This design was run with modified .lib files in place of the original ASAP7 PDK's. Gate delays, capacitances and power were changed (see the excerpt below), so these are not the results of the original ASAP7. The PDK's .lef, .gds and wire RC files are unchanged.

### config.mk
export PLATFORM = asap7
export DESIGN_NAME = led_blinker_multi
export DESIGN_NICKNAME = d
export VERILOG_FILES = /design/src/rtl/led_blinker_pkg.sv /design/src/rtl/led_pwm_channel.sv /design/src/rtl/led_blinker_multi.sv
export SDC_FILE = /design/constraint.sdc
export NUM_CORES = 1
export LEC_CHECK = 0
export BUFFER_PORTS_ARGS = -buffer_cell BUFx2_ASAP7_75t_R
export CORE_ASPECT_RATIO = 0.7
export CORE_UTILIZATION = 50
export CORNER = TC
export DETAILED_ROUTE_END_ITERATION = 10
export GPL_TIMING_DRIVEN = 0
export MAX_ROUTING_LAYER = M5
export PLACE_DENSITY_LB_ADDON = 0.2
export SYNTH_ARGS = -nofsm -noshare
export SYNTH_HDL_FRONTEND = slang
export SYNTH_SLANG_ARGS = --single-unit
export TC_NLDM_LIB_FILES = /design/modified/asap7sc7p5t_AO_RVT_TT_nldm_211120.lib /design/modified/asap7sc7p5t_INVBUF_RVT_TT_nldm_220122.lib /design/modified/asap7sc7p5t_OA_RVT_TT_nldm_211120.lib /design/modified/asap7sc7p5t_SIMPLE_RVT_TT_nldm_211120.lib /design/modified/asap7sc7p5t_SEQ_RVT_TT_nldm_220123.lib
### constraint.sdc
# times in ps, capacitances in fF
create_clock -name WB_CLK -period 399 [get_ports WB_CLK]
set_input_delay 79.8 -clock WB_CLK [delete_from_list [all_inputs] [get_ports WB_CLK]]
set_output_delay 79.8 -clock WB_CLK [all_outputs]
set_load 5 [all_outputs]
### src/rtl/led_blinker_pkg.sv
// Shared types and widths for the multi-channel LED blinker.
// Mode encoding is shared by the top and every channel instance.
package led_blinker_pkg;

    localparam int MODE_W = 2;
    localparam int RATE_W = 2;

    // Number of top counter bits a channel needs to pick its blink tap.
    localparam int BLINK_TAPS = 1 << RATE_W;

    typedef enum logic [MODE_W-1:0] {
        MODE_OFF   = 2'b00,
        MODE_ON    = 2'b01,
        MODE_BLINK = 2'b10,
        MODE_PWM   = 2'b11
    } led_mode_e;

endpackage

### src/rtl/led_pwm_channel.sv
// One LED channel: boundary-loaded shadows, blink/PWM decode and the led flop.
// With LED_BLINKER_BREATHE_EN defined, PWM duty comes from a triangle ramp.
module led_pwm_channel
    import led_blinker_pkg::*;
#(
    parameter int PWM_W = 8
) (
    input  logic                  clk,
    input  logic                  srst,
    input  logic [BLINK_TAPS-1:0] cnt_top_i,
    input  logic [PWM_W-1:0]      cnt_low_i,
    input  logic                  boundary_i,
`ifdef LED_BLINKER_BREATHE_EN
    input  logic                  wrap_i,
`endif
    input  logic [MODE_W-1:0]     mode_i,
    input  logic [RATE_W-1:0]     rate_i,
    input  logic [PWM_W-1:0]      duty_i,
    output logic                  led_o
);

    led_mode_e         mode_q, mode_d;
    logic [RATE_W-1:0] rate_q, rate_d;
    logic [PWM_W-1:0]  duty_q, duty_d;
    logic [PWM_W-1:0]  duty_eff;
    logic              blink_bit;
    logic              led_q, led_d;

    always_comb begin
        mode_d = mode_q;
        rate_d = rate_q;
        duty_d = duty_q;
        if (boundary_i) begin
            mode_d = led_mode_e'(mode_i);
            rate_d = rate_i;
            duty_d = duty_i;
        end
    end

    // cnt_top_i[BLINK_TAPS-1] is the counter MSB; each rate step halves the period.
    always_comb begin
        blink_bit = cnt_top_i[BLINK_TAPS-1];
        case (rate_q)
            2'd1:    blink_bit = cnt_top_i[BLINK_TAPS-2];
            2'd2:    blink_bit = cnt_top_i[BLINK_TAPS-3];
            2'd3:    blink_bit = cnt_top_i[BLINK_TAPS-4];
            default: blink_bit = cnt_top_i[BLINK_TAPS-1];
        endcase
    end

`ifdef LED_BLINKER_BREATHE_EN
    logic [PWM_W-1:0] ramp_q, ramp_d;
    logic             ramp_down_q, ramp_down_d;

    // Endpoints are held for one step while the direction flips.
    always_comb begin
        ramp_d      = ramp_q;
        ramp_down_d = ramp_down_q;
        if (wrap_i) begin
            if (!ramp_down_q) begin
                if (&ramp_q) begin
                    ramp_down_d = 1'b1;
                end else begin
                    ramp_d = ramp_q + 1'b1;
                end
            end else begin
                if (ramp_q == '0) begin
                    ramp_down_d = 1'b0;
                end else begin
                    ramp_d = ramp_q - 1'b1;
                end
            end
        end
    end

    always_ff @(posedge clk) begin
        if (srst) begin
            ramp_q      <= '0;
            ramp_down_q <= 1'b0;
        end else begin
            ramp_q      <= ramp_d;
            ramp_down_q <= ramp_down_d;
        end
    end

    assign duty_eff = ramp_q;
`else
    assign duty_eff = duty_q;
`endif

    always_comb begin
        led_d = 1'b0;
        case (mode_q)
            MODE_OFF:   led_d = 1'b0;
            MODE_ON:    led_d = 1'b1;
            MODE_BLINK: led_d = blink_bit;
            MODE_PWM:   led_d = (cnt_low_i < duty_eff);
            default:    led_d = 1'b0;
        endcase
    end

    always_ff @(posedge clk) begin
        if (srst) begin
            mode_q <= MODE_OFF;
            rate_q <= '0;
            duty_q <= '0;
            led_q  <= 1'b0;
        end else begin
            mode_q <= mode_d;
            rate_q <= rate_d;
            duty_q <= duty_d;
            led_q  <= led_d;
        end
    end

    assign led_o = led_q;

endmodule

### src/rtl/led_blinker_multi.sv
// Multi-channel LED blinker: shared free-running counter plus NUM_CH channels.
// Optional breathing PWM ramp is enabled with LED_BLINKER_BREATHE_EN.
module led_blinker_multi
    import led_blinker_pkg::*;
#(
    parameter int NUM_CH = 3,
    parameter int CNT_W  = 16,
    parameter int PWM_W  = 8
) (
    input  logic                      WB_CLK,
    input  logic                      WB_RST,
    input  logic [MODE_W*NUM_CH-1:0]  mode,
    input  logic [RATE_W*NUM_CH-1:0]  rate,
    input  logic [PWM_W*NUM_CH-1:0]   duty,
    output logic [NUM_CH-1:0]         led,
    output logic                      period_tick
);

    logic [CNT_W-1:0] cnt_q, cnt_d;
    logic             tick_q, tick_d;
    logic             boundary;

    // A boundary is the last cycle of each 2^PWM_W-cycle PWM period.
    assign boundary = &cnt_q[PWM_W-1:0];

    always_comb begin
        cnt_d  = cnt_q + 1'b1;
        tick_d = boundary;
    end

    always_ff @(posedge WB_CLK) begin
        if (WB_RST) begin
            cnt_q  <= '0;
            tick_q <= 1'b0;
        end else begin
            cnt_q  <= cnt_d;
            tick_q <= tick_d;
        end
    end

`ifdef LED_BLINKER_BREATHE_EN
    logic wrap;
    assign wrap = &cnt_q;
`endif

    generate
        for (genvar gi = 0; gi < NUM_CH; gi++) begin : g_ch
            led_pwm_channel #(
                .PWM_W (PWM_W)
            ) u_ch (
                .clk        (WB_CLK),
                .srst       (WB_RST),
                .cnt_top_i  (cnt_q[CNT_W-1 -: BLINK_TAPS]),
                .cnt_low_i  (cnt_q[PWM_W-1:0]),
                .boundary_i (boundary),
`ifdef LED_BLINKER_BREATHE_EN
                .wrap_i     (wrap),
`endif
                .mode_i     (mode[gi*MODE_W +: MODE_W]),
                .rate_i     (rate[gi*RATE_W +: RATE_W]),
                .duty_i     (duty[gi*PWM_W +: PWM_W]),
                .led_o      (led[gi])
            );
        end
    endgenerate

    assign period_tick = tick_q;

endmodule

### asap7_excerpts/config.mk
# Excerpt of asap7/config.mk
# The design's config.mk overrides what is set with ?=.
export DONT_USE_CELLS          = *x1p*_ASAP7* *xp*_ASAP7*
export DONT_USE_CELLS          += SDF* ICG*
export MIN_ROUTING_LAYER       ?= M2
export MIN_CLK_ROUTING_LAYER   ?= M4
export MAX_ROUTING_LAYER       ?= M7
### asap7_excerpts/tech.lef
# Excerpt of asap7/lef/asap7_tech_1x_201209.lef
LAYER M2
  TYPE ROUTING ;
  DIRECTION HORIZONTAL ;
  WIDTH 0.018 ;
  PITCH 0.045 0.036 ;
END M2
LAYER M3
  TYPE ROUTING ;
  DIRECTION VERTICAL ;
  PITCH 0.036 ;
  WIDTH 0.018 ;
END M3
LAYER M4
  TYPE ROUTING ;
  DIRECTION HORIZONTAL ;
  PITCH 0.048 ;
  WIDTH 0.024 ;
END M4
LAYER M5
  TYPE ROUTING ;
  DIRECTION VERTICAL ;
  PITCH 0.048 ;
  WIDTH 0.024 ;
END M5
LAYER M6
  TYPE ROUTING ;
  DIRECTION HORIZONTAL ;
  PITCH 0.064 ;
  WIDTH 0.032 ;
END M6
LAYER M7
  TYPE ROUTING ;
  DIRECTION VERTICAL ;
  PITCH 0.064 ;
  WIDTH 0.032 ;
  TYPE ROUTING ;
  DIRECTION VERTICAL ;
END M7
# Excerpt of asap7/lef/asap7sc7p5t_28_R_1x_220121a.lef
SITE asap7sc7p5t
  CLASS CORE ;
  SIZE 0.054 BY 0.270 ;
END asap7sc7p5t
### asap7_excerpts/setRC.tcl
# Excerpt of asap7/setRC.tcl
# Resistance in kohm and capacitance in fF, per um of wire. Final timing uses extracted values instead.
set_layer_rc -layer M2 -resistance 4.62311E-02 -capacitance 1.84542E-01
set_layer_rc -layer M3 -resistance 3.63251E-02 -capacitance 1.53955E-01
set_layer_rc -layer M4 -resistance 2.03083E-02 -capacitance 1.89434E-01
set_layer_rc -layer M5 -resistance 1.93005E-02 -capacitance 1.71593E-01
set_layer_rc -layer M6 -resistance 1.18619E-02 -capacitance 1.76146E-01
set_layer_rc -layer M7 -resistance 1.25311E-02 -capacitance 1.47030E-01
set_wire_rc -signal -resistance 3.23151E-02 -capacitance 1.73323E-01
set_wire_rc -clock -resistance 5.13971E-02 -capacitance 1.44549E-01
### asap7_excerpts/modified/cells.lib
/* modified .lib (not the original values) */
/* Excerpt of the modified library that the flow read. Cells: for some kinds of gate, the type with
   the most instances after synthesis of run 1. Some cells of the worst setup path after synthesis
   of run 1 are included. Some of that path's arcs have their delay table, with only the index
   points near the path's slews and loads. Of an arc's conditions, only those that set its delay on
   the path are kept. Further tables are examples, with their first few index points only. Units and
   nominal conditions, the same in each file, are given once. Everything else is left out. */
/* /design/modified/asap7sc7p5t_AO_RVT_TT_nldm_211120.lib (modified) */
library (asap7sc7p5t_AO_RVT_TT_nldm_211120) {
  delay_model : table_lookup;
  capacitive_load_unit (1,ff);
  leakage_power_unit : "1pW";
  time_unit : "1ps";
  voltage_unit : "1V";
  nom_voltage : 0.7;
  lu_table_template (delay_template_7x7_x1) {
    variable_1 : input_net_transition;
    variable_2 : total_output_net_capacitance;
  }
  cell (AO21x1_ASAP7_75t_R) {
    area : 0.08748;
    leakage_power () {
      value : 152.88;
    }
    pin (Y) {
      direction : output;
      function : "(A1 * A2) + (B)";
      max_capacitance : 46.08;
      timing () {
        related_pin : "A1";
        timing_sense : positive_unate;
        timing_type : combinational;
        cell_rise (delay_template_7x7_x1) {
          index_1 ("5, 10, 20");
          index_2 ("0.72, 1.44, 2.88");
          values ( \
            "19.6893, 23.5539, 30.5761", \
            "20.9976, 24.8603, 31.8761", \
            "23.4008, 27.2676, 34.2976" \
          );
        }
      }
    }
    pin (A1) {
      direction : input;
      capacitance : 0.750634;
      rise_capacitance : 0.750634;
      fall_capacitance : 0.739097;
    }
    pin (A2) {
      direction : input;
      capacitance : 0.769527;
      rise_capacitance : 0.769527;
      fall_capacitance : 0.768973;
    }
    pin (B) {
      direction : input;
      capacitance : 0.770495;
      rise_capacitance : 0.762088;
      fall_capacitance : 0.770495;
    }
  }
}
/* /design/modified/asap7sc7p5t_INVBUF_RVT_TT_nldm_220122.lib (modified) */
library (asap7sc7p5t_INVBUF_RVT_TT_nldm_211120) {
  lu_table_template (delay_template_7x7_x1) {
    variable_1 : input_net_transition;
    variable_2 : total_output_net_capacitance;
  }
  cell (BUFx2_ASAP7_75t_R) {
    area : 0.0729;
    leakage_power () {
      value : 244.203;
    }
    pin (Y) {
      direction : output;
      function : "A";
      max_capacitance : 92.16;
    }
    pin (A) {
      direction : input;
      capacitance : 0.55565;
      rise_capacitance : 0.55565;
      fall_capacitance : 0.555599;
    }
  }
  cell (BUFx4f_ASAP7_75t_R) {
    area : 0.11664;
    pin (Y) {
      direction : output;
      function : "A";
      max_capacitance : 184.32;
      timing () {
        related_pin : "A";
        timing_sense : positive_unate;
        timing_type : combinational;
        cell_fall (delay_template_7x7_x1) {
          index_1 ("5, 10, 20");
          index_2 ("5.76, 11.52");
          values ( \
            "16.47, 20.6288", \
            "17.8393, 22.0158", \
            "20.7526, 24.9188" \
          );
        }
      }
    }
    pin (A) {
      direction : input;
      capacitance : 1.04436;
      rise_capacitance : 1.04436;
      fall_capacitance : 1.0439;
    }
  }
  cell (BUFx6f_ASAP7_75t_R) {
    area : 0.1458;
    pin (Y) {
      direction : output;
      function : "A";
      max_capacitance : 184.32;
      timing () {
        related_pin : "A";
        timing_sense : positive_unate;
        timing_type : combinational;
        cell_fall (delay_template_7x7_x1) {
          index_1 ("5, 10, 20");
          index_2 ("2.88, 5.76, 11.52, 23.04");
          values ( \
            "12.6846, 14.4834, 17.4913, 22.8602", \
            "14.1486, 15.949, 18.9629, 24.3401", \
            "17.0083, 18.7831, 21.7974, 27.1618" \
          );
        }
      }
    }
    pin (A) {
      direction : input;
      capacitance : 1.25098;
      rise_capacitance : 1.24976;
      fall_capacitance : 1.25098;
    }
  }
  cell (INVx1_ASAP7_75t_R) {
    area : 0.04374;
    leakage_power () {
      value : 76.7382;
    }
    pin (Y) {
      direction : output;
      function : "!A";
      max_capacitance : 46.08;
      timing () {
        related_pin : "A";
        timing_sense : negative_unate;
        timing_type : combinational;
        cell_rise (delay_template_7x7_x1) {
          index_1 ("5, 10, 20");
          index_2 ("0.72, 1.44, 2.88");
          values ( \
            "5.45665, 7.77459, 12.3046", \
            "6.87249, 9.17656, 13.6772", \
            "9.15863, 12.0622, 16.72" \
          );
        }
      }
    }
    pin (A) {
      direction : input;
      capacitance : 0.576533;
      rise_capacitance : 0.576533;
      fall_capacitance : 0.576272;
    }
  }
}
/* /design/modified/asap7sc7p5t_OA_RVT_TT_nldm_211120.lib (modified) */
library (asap7sc7p5t_OA_RVT_TT_nldm_211120) {
  lu_table_template (delay_template_7x7_x1) {
    variable_1 : input_net_transition;
    variable_2 : total_output_net_capacitance;
  }
  power_lut_template (power_template_7x7_x1) {
    variable_1 : input_transition_time;
    variable_2 : total_output_net_capacitance;
  }
  cell (OA211x2_ASAP7_75t_R) {
    area : 0.11664;
    leakage_power () {
      value : 153.693;
    }
    pin (Y) {
      direction : output;
      function : "(A1 * B * C) + (A2 * B * C)";
      max_capacitance : 92.16;
      timing () {
        related_pin : "B";
        timing_sense : positive_unate;
        timing_type : combinational;
        when : "(A1 * !A2 * C)";
        cell_rise (delay_template_7x7_x1) {
          index_1 ("10, 20");
          index_2 ("1.44, 2.88");
          values ( \
            "35.1995, 40.377", \
            "38.1893, 43.3642" \
          );
        }
      }
      internal_power () {
        related_pin : "C";
        when : "(!A1 * A2 * B)";
        rise_power (power_template_7x7_x1) {
          index_1 ("5, 10");
          index_2 ("1.44, 2.88");
          values ( \
            "0.135014, 0.139449", \
            "0.1336, 0.138134" \
          );
        }
      }
    }
    pin (A1) {
      direction : input;
      capacitance : 0.68821;
      rise_capacitance : 0.681203;
      fall_capacitance : 0.68821;
    }
    pin (A2) {
      direction : input;
      capacitance : 0.72884;
      rise_capacitance : 0.728478;
      fall_capacitance : 0.72884;
    }
    pin (B) {
      direction : input;
      capacitance : 0.555275;
      rise_capacitance : 0.555275;
      fall_capacitance : 0.546444;
    }
    pin (C) {
      direction : input;
      capacitance : 0.57028;
      rise_capacitance : 0.57028;
      fall_capacitance : 0.558157;
    }
  }
}
/* /design/modified/asap7sc7p5t_SIMPLE_RVT_TT_nldm_211120.lib (modified) */
library (asap7sc7p5t_SIMPLE_RVT_TT_nldm_211120) {
  lu_table_template (delay_template_7x7_x1) {
    variable_1 : input_net_transition;
    variable_2 : total_output_net_capacitance;
  }
  power_lut_template (power_template_7x7_x1) {
    variable_1 : input_transition_time;
    variable_2 : total_output_net_capacitance;
  }
  cell (AND3x1_ASAP7_75t_R) {
    area : 0.08748;
    leakage_power () {
      value : 136.026;
    }
    pin (Y) {
      direction : output;
      function : "(A * B * C)";
      max_capacitance : 46.08;
      timing () {
        related_pin : "A";
        timing_sense : positive_unate;
        timing_type : combinational;
        cell_rise (delay_template_7x7_x1) {
          index_1 ("5, 10");
          index_2 ("0.72, 1.44");
          values ( \
            "23.4364, 27.4836", \
            "24.8229, 28.9207" \
          );
        }
      }
    }
    pin (A) {
      direction : input;
      capacitance : 0.583857;
      rise_capacitance : 0.583211;
      fall_capacitance : 0.583857;
    }
    pin (B) {
      direction : input;
      capacitance : 0.547485;
      rise_capacitance : 0.547485;
      fall_capacitance : 0.53569;
    }
    pin (C) {
      direction : input;
      capacitance : 0.546767;
      rise_capacitance : 0.546767;
      fall_capacitance : 0.533884;
    }
  }
  cell (NAND2x1_ASAP7_75t_R) {
    area : 0.08748;
    leakage_power () {
      value : 114.044;
    }
    pin (Y) {
      direction : output;
      function : "(!A) + (!B)";
      max_capacitance : 46.08;
      timing () {
        related_pin : "B";
        timing_sense : negative_unate;
        timing_type : combinational;
        cell_rise (delay_template_7x7_x1) {
          index_1 ("5, 10, 20");
          index_2 ("0.72, 1.44");
          values ( \
            "6.90358, 9.41573", \
            "8.33284, 10.7983", \
            "10.9129, 13.7595" \
          );
        }
      }
      internal_power () {
        related_pin : "B";
        rise_power (power_template_7x7_x1) {
          index_1 ("5, 10, 20");
          index_2 ("0.72, 1.44");
          values ( \
            "0.164811, 0.171367", \
            "0.158327, 0.163464", \
            "0.151913, 0.155821" \
          );
        }
      }
    }
    pin (A) {
      direction : input;
      capacitance : 1.35655;
      rise_capacitance : 1.35655;
      fall_capacitance : 1.30694;
    }
    pin (B) {
      direction : input;
      capacitance : 1.35675;
      rise_capacitance : 1.35471;
      fall_capacitance : 1.35675;
    }
  }
  cell (NOR2x1_ASAP7_75t_R) {
    area : 0.08748;
    leakage_power () {
      value : 134.583;
    }
    pin (Y) {
      direction : output;
      function : "(!A * !B)";
      max_capacitance : 46.08;
      timing () {
        related_pin : "A";
        timing_sense : negative_unate;
        timing_type : combinational;
        cell_rise (delay_template_7x7_x1) {
          index_1 ("5, 10");
          index_2 ("0.72, 1.44, 2.88");
          values ( \
            "12.155, 15.8294, 23.068", \
            "14.1242, 17.8276, 25.1039" \
          );
        }
      }
    }
    pin (A) {
      direction : input;
      capacitance : 1.00136;
      rise_capacitance : 0.963743;
      fall_capacitance : 1.00136;
    }
    pin (B) {
      direction : input;
      capacitance : 1.01718;
      rise_capacitance : 1.01718;
      fall_capacitance : 1.01471;
    }
  }
  cell (OR2x2_ASAP7_75t_R) {
    area : 0.08748;
    leakage_power () {
      value : 160.699;
    }
    pin (Y) {
      direction : output;
      function : "(A) + (B)";
      max_capacitance : 92.16;
    }
    pin (A) {
      direction : input;
      capacitance : 0.577657;
      rise_capacitance : 0.564822;
      fall_capacitance : 0.577657;
    }
    pin (B) {
      direction : input;
      capacitance : 0.593671;
      rise_capacitance : 0.593671;
      fall_capacitance : 0.592297;
    }
  }
  cell (OR4x1_ASAP7_75t_R) {
    area : 0.10206;
    pin (Y) {
      direction : output;
      function : "(A) + (B) + (C) + (D)";
      max_capacitance : 46.08;
      timing () {
        related_pin : "D";
        timing_sense : positive_unate;
        timing_type : combinational;
        cell_fall (delay_template_7x7_x1) {
          index_1 ("40, 80, 160");
          index_2 ("0.72, 1.44");
          values ( \
            "49.835, 54.5529", \
            "55.5155, 60.3809", \
            "63.5613, 68.7138" \
          );
        }
      }
    }
    pin (A) {
      direction : input;
      capacitance : 0.679639;
      rise_capacitance : 0.679639;
      fall_capacitance : 0.675448;
    }
    pin (B) {
      direction : input;
      capacitance : 0.629115;
      rise_capacitance : 0.616824;
      fall_capacitance : 0.629115;
    }
    pin (C) {
      direction : input;
      capacitance : 0.624466;
      rise_capacitance : 0.612213;
      fall_capacitance : 0.624466;
    }
    pin (D) {
      direction : input;
      capacitance : 0.646644;
      rise_capacitance : 0.632463;
      fall_capacitance : 0.646644;
    }
  }
  cell (XOR2x2_ASAP7_75t_R) {
    area : 0.16038;
    leakage_power () {
      value : 409.194;
    }
    pin (Y) {
      direction : output;
      function : "(A * !B) + (!A * B)";
      max_capacitance : 92.16;
      timing () {
        related_pin : "A";
        timing_sense : positive_unate;
        timing_type : combinational;
        when : "!B";
        cell_rise (delay_template_7x7_x1) {
          index_1 ("5, 10");
          index_2 ("1.44, 2.88");
          values ( \
            "17.022, 19.9089", \
            "17.9134, 20.7983" \
          );
        }
      }
    }
    pin (A) {
      direction : input;
      capacitance : 1.04975;
      rise_capacitance : 0.956628;
      fall_capacitance : 1.04975;
    }
    pin (B) {
      direction : input;
      capacitance : 1.10812;
      rise_capacitance : 1.10812;
      fall_capacitance : 1.09934;
    }
  }
}
/* /design/modified/asap7sc7p5t_SEQ_RVT_TT_nldm_220123.lib (modified) */
library (asap7sc7p5t_SEQ_RVT_TT_nldm_220123) {
  lu_table_template (delay_template_7x7) {
    variable_1 : input_net_transition;
    variable_2 : total_output_net_capacitance;
  }
  power_lut_template (passive_power_template_7x1) {
    variable_1 : input_transition_time;
  }
  cell (DFFHQNx1_ASAP7_75t_R) {
    area : 0.2916;
    leakage_power () {
      value : 225.142;
    }
    pin (QN) {
      direction : output;
      function : "IQN";
      max_capacitance : 46.08;
      timing () {
        related_pin : "CLK";
        timing_sense : non_unate;
        timing_type : rising_edge;
        cell_fall (delay_template_7x7) {
          index_1 ("5, 10");
          index_2 ("0.72, 1.44, 2.88");
          values ( \
            "37.2251, 41.5159, 48.3348", \
            "38.6509, 42.9405, 49.7601" \
          );
        }
      }
    }
    pin (CLK) {
      direction : input;
      capacitance : 0.59342;
      rise_capacitance : 0.593084;
      fall_capacitance : 0.59342;
      internal_power () {
        when : "(!D * !QN)";
        fall_power (passive_power_template_7x1) {
          index_1 ("5, 10");
          values ( \
            "0.516453, 0.513365" \
          );
        }
      }
    }
    pin (D) {
      direction : input;
      capacitance : 0.698528;
      rise_capacitance : 0.698528;
      fall_capacitance : 0.694632;
    }
    ff (IQN,IQNN) {
      clocked_on : "CLK";
      next_state : "!D";
    }
  }
}
The following results are with the modified .lib, not the original.
# The excerpt's cells in the synthesized netlist of run 1
# synth_cells_by_type
cell	count	area_um2
DFFHQNx1	56	16.330
OA211x2	51	5.949
NAND2x1	48	4.199
INVx1	38	1.662
BUFx2	20	1.458
AND3x1	16	1.400
AO21x1	8	0.700
XOR2x2	7	1.123
OR2x2	5	0.437
OR4x1	4	0.408
BUFx6f	3	0.437
NOR2x1	3	0.262
BUFx4f	2	0.233
types not in the excerpt (14)	45	5.672
all cells	306	40.270

# Slew, load and delay along the worst setup path after synthesis of run 1
# No wires, ideal clock.
# synth_path_start
path_type	register to register
launch_clock_arrival_ps	0.0
# synth_path_arcs
cell	pins	edges	in_slew_ps	load_cap_fF	arc_delay_ps	out_arrival_ps
DFFHQNx1	CLK->QN	rise->fall	0.0	1.04	37.7	37.7
BUFx4f	A->Y	fall->fall	17.7	7.09	21.0	58.8
OR5x1	D->Y	fall->fall	13.2	4.29	74.3	133.1
OR4x1	D->Y	fall->fall	47.1	0.65	50.4	183.5
BUFx3	A->Y	fall->fall	16.1	3.05	18.4	201.9
BUFx6f	A->Y	fall->fall	9.4	11.25	18.6	220.6
BUFx6f	A->Y	fall->fall	13.9	13.57	21.0	241.6
NAND2x1	B->Y	fall->rise	16.1	0.56	9.3	250.9
OA211x2	B->Y	rise->rise	15.4	0.70	34.1	285.0
# synth_capture
arrival_time_ps	285.0
t_required_ps	382.1
path_slack_ps	97.0

The following results are with the modified .lib, not the original.
==> reports/metrics.yaml, run 1 <==
outcome: "completed"
internal_power_mw: 0.208
drt_iter0_markers: 103
endpoint_kind: "flop"
reg2reg_from: "cnt_q[4]"
worstPathRequired_ps: 440
portBuffers: 41
r2r-end: "cnt_q[15]"
m4_length_um: 59
p_leak_nw: 60.1
p_seq_frac: 0.531
core_um2: 77.9
rows: 27
nFillCells: 394
post-cts-setup-buffers: 0
die-area_um2: 121
worstRegToRegCells: 6
die_h_um: 9.51
synthToLayoutAreaGrowth_pct: 13.7
synth_seq_cells: 56
m2Wirelength_um: 366
hp-start: "WB_RST"
multi_input_area_um2: 19.7
whs_ps: 40.9
nets: 392
power_frac_comb: 0.063
initial_utilization: 0.517
min_path_cells: 2
die_w_um: 12.7
ys.flop_type: "DFFHQNx1"
final-seq-area_um2: 16.3
synth-compound-area-share: 0.252
antenna-diode-count: 0
root_buffer: "BUFx4"
grt_pass1_vias: 2701
final.setup.tns_ps: 0
place.gp.congestion: 0.577
dp_cells: 401
drv_slew: 0
ant_nets: 0
synth_nets: 344
layout-drive-gt1-share: 0.431
first_pass_iters: 4
syn-instance-count: 306
htree_num_levels: 2
ctsLongestPathBuffers: 2
synth_comb_area_leader: "compound AO/OA/AOI/OAI gates"
mostFrequentLayoutCells: "BUFx2, DFFHQNx1, OA211x2"
setup_viol: 0
clkSlewWorstSetupHoldPaths_ps: 30
synth-xor-area-share: 0.0482
final_common_cell: "BUFx2"
ys_warn_count: 1
clk_latency_ps: 50
grt_pass1_wl_um: 1270
numCtsBuffers: 5
setup_slack_ps: 77.4
ys_seq_area_frac: 0.406
wirelength_um: 774
clkSinkCount: 56
power.total_mw: 0.281
overflow: 0
synth-simple-area-share: 0.189
start_kind: "flop"
critPathArrivalTime_ps: 363
max_slew_margin: 0.807
r2r_slack_ps: 77
period_needed_ps: 322
synth_area_um2: 40.3
synth-async-reset-ratio: 0
cts_resized: 0
synth_cell_type_count: 27
switching_share: 0.261
hold_end: "period_tick"
p_per_area_mw_per_mm2: 6140
fin_skew_ps: 4.48
final_cells: 409
clkPwrFrac: 0.406
ir_drop_uv: 3470
cap_violations: 0
worst_slew_pin_slew_ps: 61.7
m3_length_um: 324
hold_path.class: "primary input to flop"
avgSynthCellArea_um2: 0.132
switching_power_mw: 0.0733
cts_tree: "done"
vias_per_cell: 6.95
period_share: 0.806
cp_max_fo: 8
dp_slack_ps: 79.9
hold_violations: 0
drc_errors: 0
fmax_ghz: 3.11
ios: 42
post_synth_fa_ha_maj_area_fraction: 0
crit_type: "flop to flop"
grt_max_degree: 17
wl_per_cell_um: 1.89
dp_hpwl_um: 582
vias: 2843
track_usage: 0.106
hold_buffers: 0
rsz0062_at_grt: "no"
power by group through the flow:
stage / Sequential (mW) / Clock (mW) / Combinational [mW]
6_report: 0.149 / 0.114 / 0.0176
5_1_grt: 0.149 / 0.117 / 0.0184
4_1_cts: 0.149 / 0.113 / 0.0176
3_5_place_dp: 0.156 / 0 / 0.0175
3_3_place_gp: 0.156 / 0 / 0.0175
2_1_floorplan: 0.156 / 0 / 0.00863
kinds of logic (layout without fill, tap and decap cells):
| family | Yosys count | count (layout) |
|---|---|---|
| compound gates | 85 | 85 |
| xor+xnor | 12 | 12 |
| buf+inv | 68 | 117 |
| flops | 56 | 56 |
| simple gates | 85 | 85 |
worst max path at each step:
stage | from | cells after the start | endpoint
floorplan | cnt_q[4] | 8 | g_ch[0].u_ch.duty_eff[7]
global placement | cnt_q[0] | 8 | g_ch[0].u_ch.duty_eff[4]
detailed placement | cnt_q[4] | 8 | g_ch[0].u_ch.duty_eff[4]
CTS | cnt_q[4] | 6 | cnt_q[15]
global route | cnt_q[4] | 8 | g_ch[1].u_ch.duty_eff[5]
finish | cnt_q[4] | 6 | cnt_q[15]
flip-flops by register name (all words and copies together) (netlist names):
name and cells:
g_ch.u_ch.led_o 3, period_tick 1, cnt_q 16, g_ch.u_ch.mode_q 6, g_ch.u_ch.rate_q 6, g_ch.u_ch.duty_eff 24
metrics by stage:
stage	util	cell area (um^2)
after floorplan	-	40.3
after global placement	0.575	44.8
after detailed placement	0.575	44.8
after CTS	0.587	45.8
after global routing	0.587	45.8
final	0.587	45.8
metal layers:
metal  up-vias  track usage  part of all wire
M7           -            -                 0
M2        1520        0.206              0.47
M6           0            -                 0
M3         159        0.147              0.42
M4          30       0.0258             0.076
M1        1134            -                 -
M5           0       0.0212             0.031
synth_stat cells, types with 5 or more instances:
| library cell | number | area [um^2] |
|---|---|---|
| BUFx3 | 5 | 0.437 |
| AO21x1 | 8 | 0.700 |
| OA211x2 | 51 | 5.95 |
| AO22x1 | 5 | 0.656 |
| BUFx2 | 20 | 1.46 |
| AOI22x1 | 5 | 0.729 |
| OR2x2 | 5 | 0.437 |
| DFFHQNx1 | 56 | 16.3 |
| INVx1 | 38 | 1.66 |
| AO221x1 | 5 | 0.729 |
| XOR2x2 | 7 | 1.12 |
| NAND2x1 | 48 | 4.20 |
| AND3x1 | 16 | 1.40 |
| OAI21x1 | 7 | 0.816 |
area by class of cell:
class / count / share of cell area
plain buffers: 30 / 0.0561
clock buffers: 6 / 0.0182
clock inverters: 2 / 0.00255
inverters: 38 / 0.0363
multi-input cells: 182 / 0.431
flip-flops and latches: 56 / 0.357
well taps: 54 / 0.0344
repair buffers: 41 / 0.0653
critical path: stages (launching register included):
cell and delay, ps:
DFFHQNx1 46, BUFx4f 22, OR5x1 79, OR5x1 79
OR3x1 50, XNOR2x1 13, AND2x4 21
Power figures use the tool's default switching activity.
==> run 2: changes to the inputs <==
==> constraint.sdc (replaced) <==
# times in ps, capacitances in fF
create_clock -name WB_CLK -period 320 [get_ports WB_CLK]
set_input_delay 64 -clock WB_CLK [delete_from_list [all_inputs] [get_ports WB_CLK]]
set_output_delay 64 -clock WB_CLK [all_outputs]
set_load 5 [all_outputs]
The following results are with the modified .lib, not the original.
==> run 2 against run 1 <==
Combinational power grew 25%; routed wire length increased by 0.13%; die area is the same; critical path type unchanged; clock skew fell by 0.26 ps; sequential power up 25%; non-clock buffer count is 1 higher; flip-flop and latch count unchanged; critical endpoint is now g_ch[1].u_ch.duty_eff[5]; largest power group unchanged; largest cell class unchanged; via count rose by 0.77%; maximum frequency up 4.0%.
==> reports/metrics.yaml, run 2 (synthesized netlist as in run 1, its figures left out) <==
outcome: "completed"
track_usage: 0.106  # unchanged
p_seq_frac: 0.533  # +0.002
switching_share: 0.259  # -0.00159
drv_slew: 0  # unchanged
cp-endpoint: "g_ch[1].u_ch.duty_eff[5]"
period_needed_ps: 309  # -12.3 ps
overflow: 0  # unchanged
internal_power_mw: 0.259  # +25%
numCtsBuffers: 5  # unchanged
hold_violations: 0  # unchanged
final-seq-area_um2: 16.3  # unchanged
final_common_cell: "BUFx2"
period_share: 0.967  # +0.160
r2r_slack_ps: 11  # -67 ps
htree_num_levels: 2  # unchanged
fin_util: 0.588  # +0.00112
dp_hpwl_um: 582  # unchanged
die_h_um: 9.51  # unchanged
wirelength_um: 775  # +0.13%
setup.worst_path.start: "cnt_q[4]"
power.total_mw: 0.350  # +24%
antenna-diode-count: 0  # unchanged
final_cells: 410  # +0.24%
worstPathRequired_ps: 359  # -81 ps
synthToLayoutAreaGrowth_pct: 13.9
whs_ps: 25.8  # -15.1 ps
max_slew_margin: 0.806  # about the same
hold_path.class: "primary input to flop"
ant_nets: 0  # unchanged
setup_viol: 0  # unchanged
power_frac_comb: 0.063  # about the same
vias: 2865  # +0.77%
m2Wirelength_um: 365  # -0.27%
largest_register_ffs: 24  # unchanged
initial_utilization: 0.517  # unchanged
cts_tree: "done"
mostFrequentLayoutCells: "BUFx2, DFFHQNx1, OA211x2"
critPathArrivalTime_ps: 348  # -14 ps
clk_latency_ps: 51  # about the same
worst_slew_pin_slew_ps: 62.0  # +0.241 ps
rows: 27  # unchanged
hold_buffers: 0  # unchanged
rsz0062_at_grt: "no"
final.setup.tns_ps: 0  # unchanged
switching_power_mw: 0.0906  # +24%
place.gp.congestion: 0.577  # unchanged
reg2reg_from: "cnt_q[4]"
die-area_um2: 121  # unchanged
r2r-end: "g_ch[1].u_ch.duty_eff[5]"
wl_per_cell_um: 1.89  # -0.12%
ir_drop_uv: 4320  # +25%
crit_type: "flop to flop"
drt_iter0_markers: 119  # +16%
cap_violations: 0  # unchanged
core_um2: 77.9  # unchanged
multi_input_area_um2: 19.7  # unchanged
ctsLongestPathBuffers: 2  # unchanged
portBuffers: 41  # unchanged
clkSinkCount: 56  # unchanged
m3_length_um: 326  # +0.62%
layout-drive-gt1-share: 0.433  # +0.00160
nets: 393  # +0.26%
ios: 42  # unchanged
grt_max_degree: 17  # unchanged
fmax_ghz: 3.23  # +4.0%
m4_length_um: 58  # -1.7%
fin_skew_ps: 4.22  # -0.262 ps
worstRegToRegCells: 8  # +2
clkSlewWorstSetupHoldPaths_ps: 29  # about the same
endpoint_kind: "flop"
p_per_area_mw_per_mm2: 7630  # +24%
root_buffer: "BUFx4"
dp_cells: 401  # unchanged
drc_errors: 0  # unchanged
die_w_um: 12.7  # unchanged
start_kind: "flop"
grt_pass1_vias: 2701  # unchanged
vias_per_cell: 6.99  # +0.53%
p_leak_nw: 60.4  # +0.62%
grt_pass1_wl_um: 1270  # unchanged
nFillCells: 394  # unchanged
first_pass_iters: 4  # unchanged
clkPwrFrac: 0.405  # about the same
cp_max_fo: 10  # +2
==> run 2: changes by cell type in the layout (fill, tap and decap cells not counted), sizes merged <==
| cell | change |
|---|---|
| BUF | +1 |
==> run 2: worst min-delay path by stage <==
| stage | to | start | slack (ps) | cells past startpoint |
|---|---|---|---|---|
| after floorplan | cnt_q[12] | cnt_q[12] | 60 | 2 |
| after global placement | cnt_q[11] | cnt_q[11] | 61 | 2 |
| after detailed placement | cnt_q[12] | cnt_q[12] | 62 | 2 |
| after CTS | period_tick | WB_RST | 25 | 2 |
| after global routing | period_tick | WB_RST | 25 | 2 |
| final | period_tick | WB_RST | 26 | 2 |
==> run 2: cell type report <==
type | count | area share
flip-flops and latches | 56 | 0.356
well taps | 54 | 0.0343
plain buffers | 30 | 0.0559
multi-input cells | 182 | 0.430
clock buffers | 6 | 0.0181
repair buffers | 42 | 0.0671
inverters | 38 | 0.0362
clock inverters | 2 | 0.00254
==> run 2: worst max-delay path, stage by stage, from the launching register on <==
cell,delay [ps]
DFFHQNx1,45
BUFx4f,22
OR5x1,71
OR4x1,50
BUFx3,19
BUFx6f,19
BUFx6f,21
NAND2x1,11
OA211x2,35
==> run 2: timing repair <==
| action | CTS | global route |
|---|---|---|
| setup endpoints to repair | 0 | 30 |
| setup buffers | 0 | 1 |
| resized for setup | 0 | 0 |
==> run 2: power by group through the flow <==
stage / Combinational [mW] / Sequential (mW) / Clock, mW
3_5_place_dp: 0.0219 / 0.195 / 0
6_report: 0.0220 / 0.186 / 0.141
2_1_floorplan: 0.0107 / 0.195 / 0
5_1_grt: 0.0230 / 0.186 / 0.146
4_1_cts: 0.0219 / 0.186 / 0.141
3_3_place_gp: 0.0218 / 0.195 / 0
==> run 2: through the flow <==
step	instance area, um^2	worst slack (ps)
floorplan	40.3	18.0
global placement	44.8	2.35
detailed placement	44.8	0.882
CTS	45.8	0.0176
global route	45.9	1.63
finish	45.9	10.7
==> run 2: metal layers <==
layer / track usage / share of wire
M6: - / 0
M3: 0.147 / 0.42
M2: 0.206 / 0.47
M7: - / 0
M5: 0.0212 / 0.031
M4: 0.0258 / 0.075
==> run 3: changes to the inputs <==
--- a/config.mk
+++ b/config.mk
@@ -13,6 +13,7 @@
 export GPL_TIMING_DRIVEN = 0
 export MAX_ROUTING_LAYER = M5
 export PLACE_DENSITY_LB_ADDON = 0.2
+export REMOVE_ABC_BUFFERS = 1
 export SYNTH_ARGS = -nofsm -noshare
 export SYNTH_HDL_FRONTEND = slang
 export SYNTH_SLANG_ARGS = --single-unit
The following results are with the modified .lib, not the original.
==> run 3 against run 2 <==
Cell area hardly changed; non-clock buffer count is 12 lower; worst hold slack better by 0.35 ps; clock-buffer cell count is 1 higher; sequential power hardly changed; clock power is 16% higher; critical path depth is 2 lower; first-iteration DRC count is 60% lower; sequential share of layout area is 0.16 points higher; critical path type unchanged; largest cell class unchanged; highest routed layer unchanged.
==> reports/metrics.yaml, run 3 (synthesized netlist as in run 1, its figures left out) <==
outcome: "completed"
overflow: 0  # unchanged
min_path_cells: 2  # unchanged
r2r-end: "cnt_q[15]"
first_pass_iters: 4  # unchanged
placed_area_um2: 43.3  # -3.4%
drv_slew: 0  # unchanged
synthToLayoutAreaGrowth_pct: 13.8  # about the same
clkSlewWorstSetupHoldPaths_ps: 28  # about the same
ant_nets: 0  # unchanged
crit_type: "flop to flop"
wl_per_cell_um: 1.63  # -14%
fin_skew_ps: 3.81  # -0.413 ps
endpoint_kind: "flop"
dp_hpwl_um: 457  # -22%
period_share: 0.976  # +0.00961
hold_buffers: 0  # unchanged
fin_util: 0.588  # about the same
ctsLongestPathBuffers: 2  # unchanged
hold_end: "period_tick"
drc_errors: 0  # unchanged
grt_max_degree: 60  # +43
ir_drop_uv: 4410  # +2.1%
grt_pass1_vias: 2535  # -6.1%
path_common_cell: "OR5x1"
worstRegToRegCells: 6  # -2
worstPathRequired_ps: 360  # about the same
start_kind: "flop"
ios: 42  # unchanged
setup_viol: 0  # unchanged
cp_max_fo: 7  # -3
reg2reg_from: "cnt_q[2]"
wirelength_um: 647  # -17%
largest_register_ffs: 24  # unchanged
antenna-diode-count: 0  # unchanged
hp-start: "WB_RST"
grt_pass1_wl_um: 1070  # -15%
htree_num_levels: 2  # unchanged
place.gp.congestion: 0.531  # -7.9%
die_h_um: 9.51  # unchanged
crit_chain: "OR5x1 > BUFx3 > OR5x1 > OR3x1 > XNOR2x1 > AND2x4"
root_buffer: "BUFx4"
vias: 2704  # -5.6%
worst_slew_pin_slew_ps: 82.1  # +20.1 ps
hold_violations: 0  # unchanged
final_cell_area_um2: 45.8  # about the same
numCtsBuffers: 5  # unchanged
cap_violations: 0  # unchanged
die-area_um2: 121  # unchanged
track_usage: 0.0874  # -0.0189
initial_utilization: 0.517  # unchanged
p_leak_nw: 61.6  # +1.9%
clkSinkCount: 56  # unchanged
fmax_ghz: 3.20  # -0.98%
rows: 27  # unchanged
clk_latency_ps: 49  # -2 ps
mostFrequentLayoutCells: "DFFHQNx1, OA211x2, NAND2x1"
p_per_area_mw_per_mm2: 8140  # +6.7%
hold_path.class: "primary input to flop"
r2r_slack_ps: 8  # -3 ps
final_common_cell: "DFFHQNx1"
vias_per_cell: 6.81  # -2.5%
power.total_mw: 0.373  # +6.6%
final.setup.tns_ps: 0  # unchanged
drt_iter0_markers: 48  # -60%
die_w_um: 12.7  # unchanged
core_um2: 77.9  # unchanged
slowest_stage: "OR5x1"
portBuffers: 41  # unchanged
layout-drive-gt1-share: 0.429  # -0.00401
max_stage_delay_ps: 69  # about the same
nets: 381  # -3.1%
period_needed_ps: 312  # +3.07 ps
max_slew_margin: 0.744  # -0.0628
cts_tree: "done"
critPathArrivalTime_ps: 353  # +4 ps
[run 3: cell types whose count changed in the layout (fill, tap and decap cells not counted), sizes merged]
cell	change
BUF	-11
INV	-2
[run 3: metal layers]
metal  global-route usage  wire length [um]  share of wire  up-vias
M6                      -                 0              0        0
M4                 0.0212                31          0.048       28
M2                  0.170               320           0.49     1462
M1                      -                 -              -     1110
M3                  0.117               272           0.42      104
M5                 0.0212                22          0.034        0
M7                      -                 0              0        -
[run 3: through the flow]
stage	hold WS, ps	instances	setup WS [ps]
after floorplan	59.6	276	-365
after global placement	61.3	371	-434
after detailed placement	61.2	378	-60.5
after CTS	26.0	387	0.0912
after global routing	25.3	397	-1.77
final	26.2	397	7.62
[run 3: worst max path at each step]
stage	start	end	slack [ps]	depth (start not counted)
after floorplan	cnt_q[4]	cnt_q[9]	-365	5
after global placement	cnt_q[4]	cnt_q[9]	-434	5
after detailed placement	cnt_q[4]	g_ch[1].u_ch.mode_q[0]	-60	7
after CTS	cnt_q[4]	cnt_q[15]	0.09	6
after global routing	cnt_q[2]	cnt_q[15]	-2	6
final	cnt_q[2]	cnt_q[15]	8	6
[run 3: where the power goes]
part	internal (mW)	total (mW)	switching, mW	leakage (nW)
registers	0.186	0.188	0.00130	12.2
clock network	0.0853	0.163	0.0774	2.90
logic	0.0135	0.0227	0.00917	46.5
[run 3: area by class of cell]
cell class | instances | area, um^2
Clock buffer | 7 | 1.15
Fill cell | 422 | 32.1
Inverter | 38 | 1.66
Multi-Input combinational cell | 182 | 19.7
Sequential cell | 56 | 16.4
Tap cell | 54 | 1.57
Timing Repair Buffer | 60 | 5.32
[run 3: repair_timing]
| action | CTS | global route |
|---|---|---|
| gates resized for setup | 4 | 1 |
| setup buffers | 2 | 8 |
| endpoints found under the setup margin | 40 | 13 |
| pin swaps | 2 | 1 |
[run 3: worst max-delay path, delay by kind of cell (launching register included)]
family                    cells  cell delay, ps
buffers and inverters         1              23
and+or+nand+nor               4             200
xor gates and xnor gates      1              13
DFF                           1              66
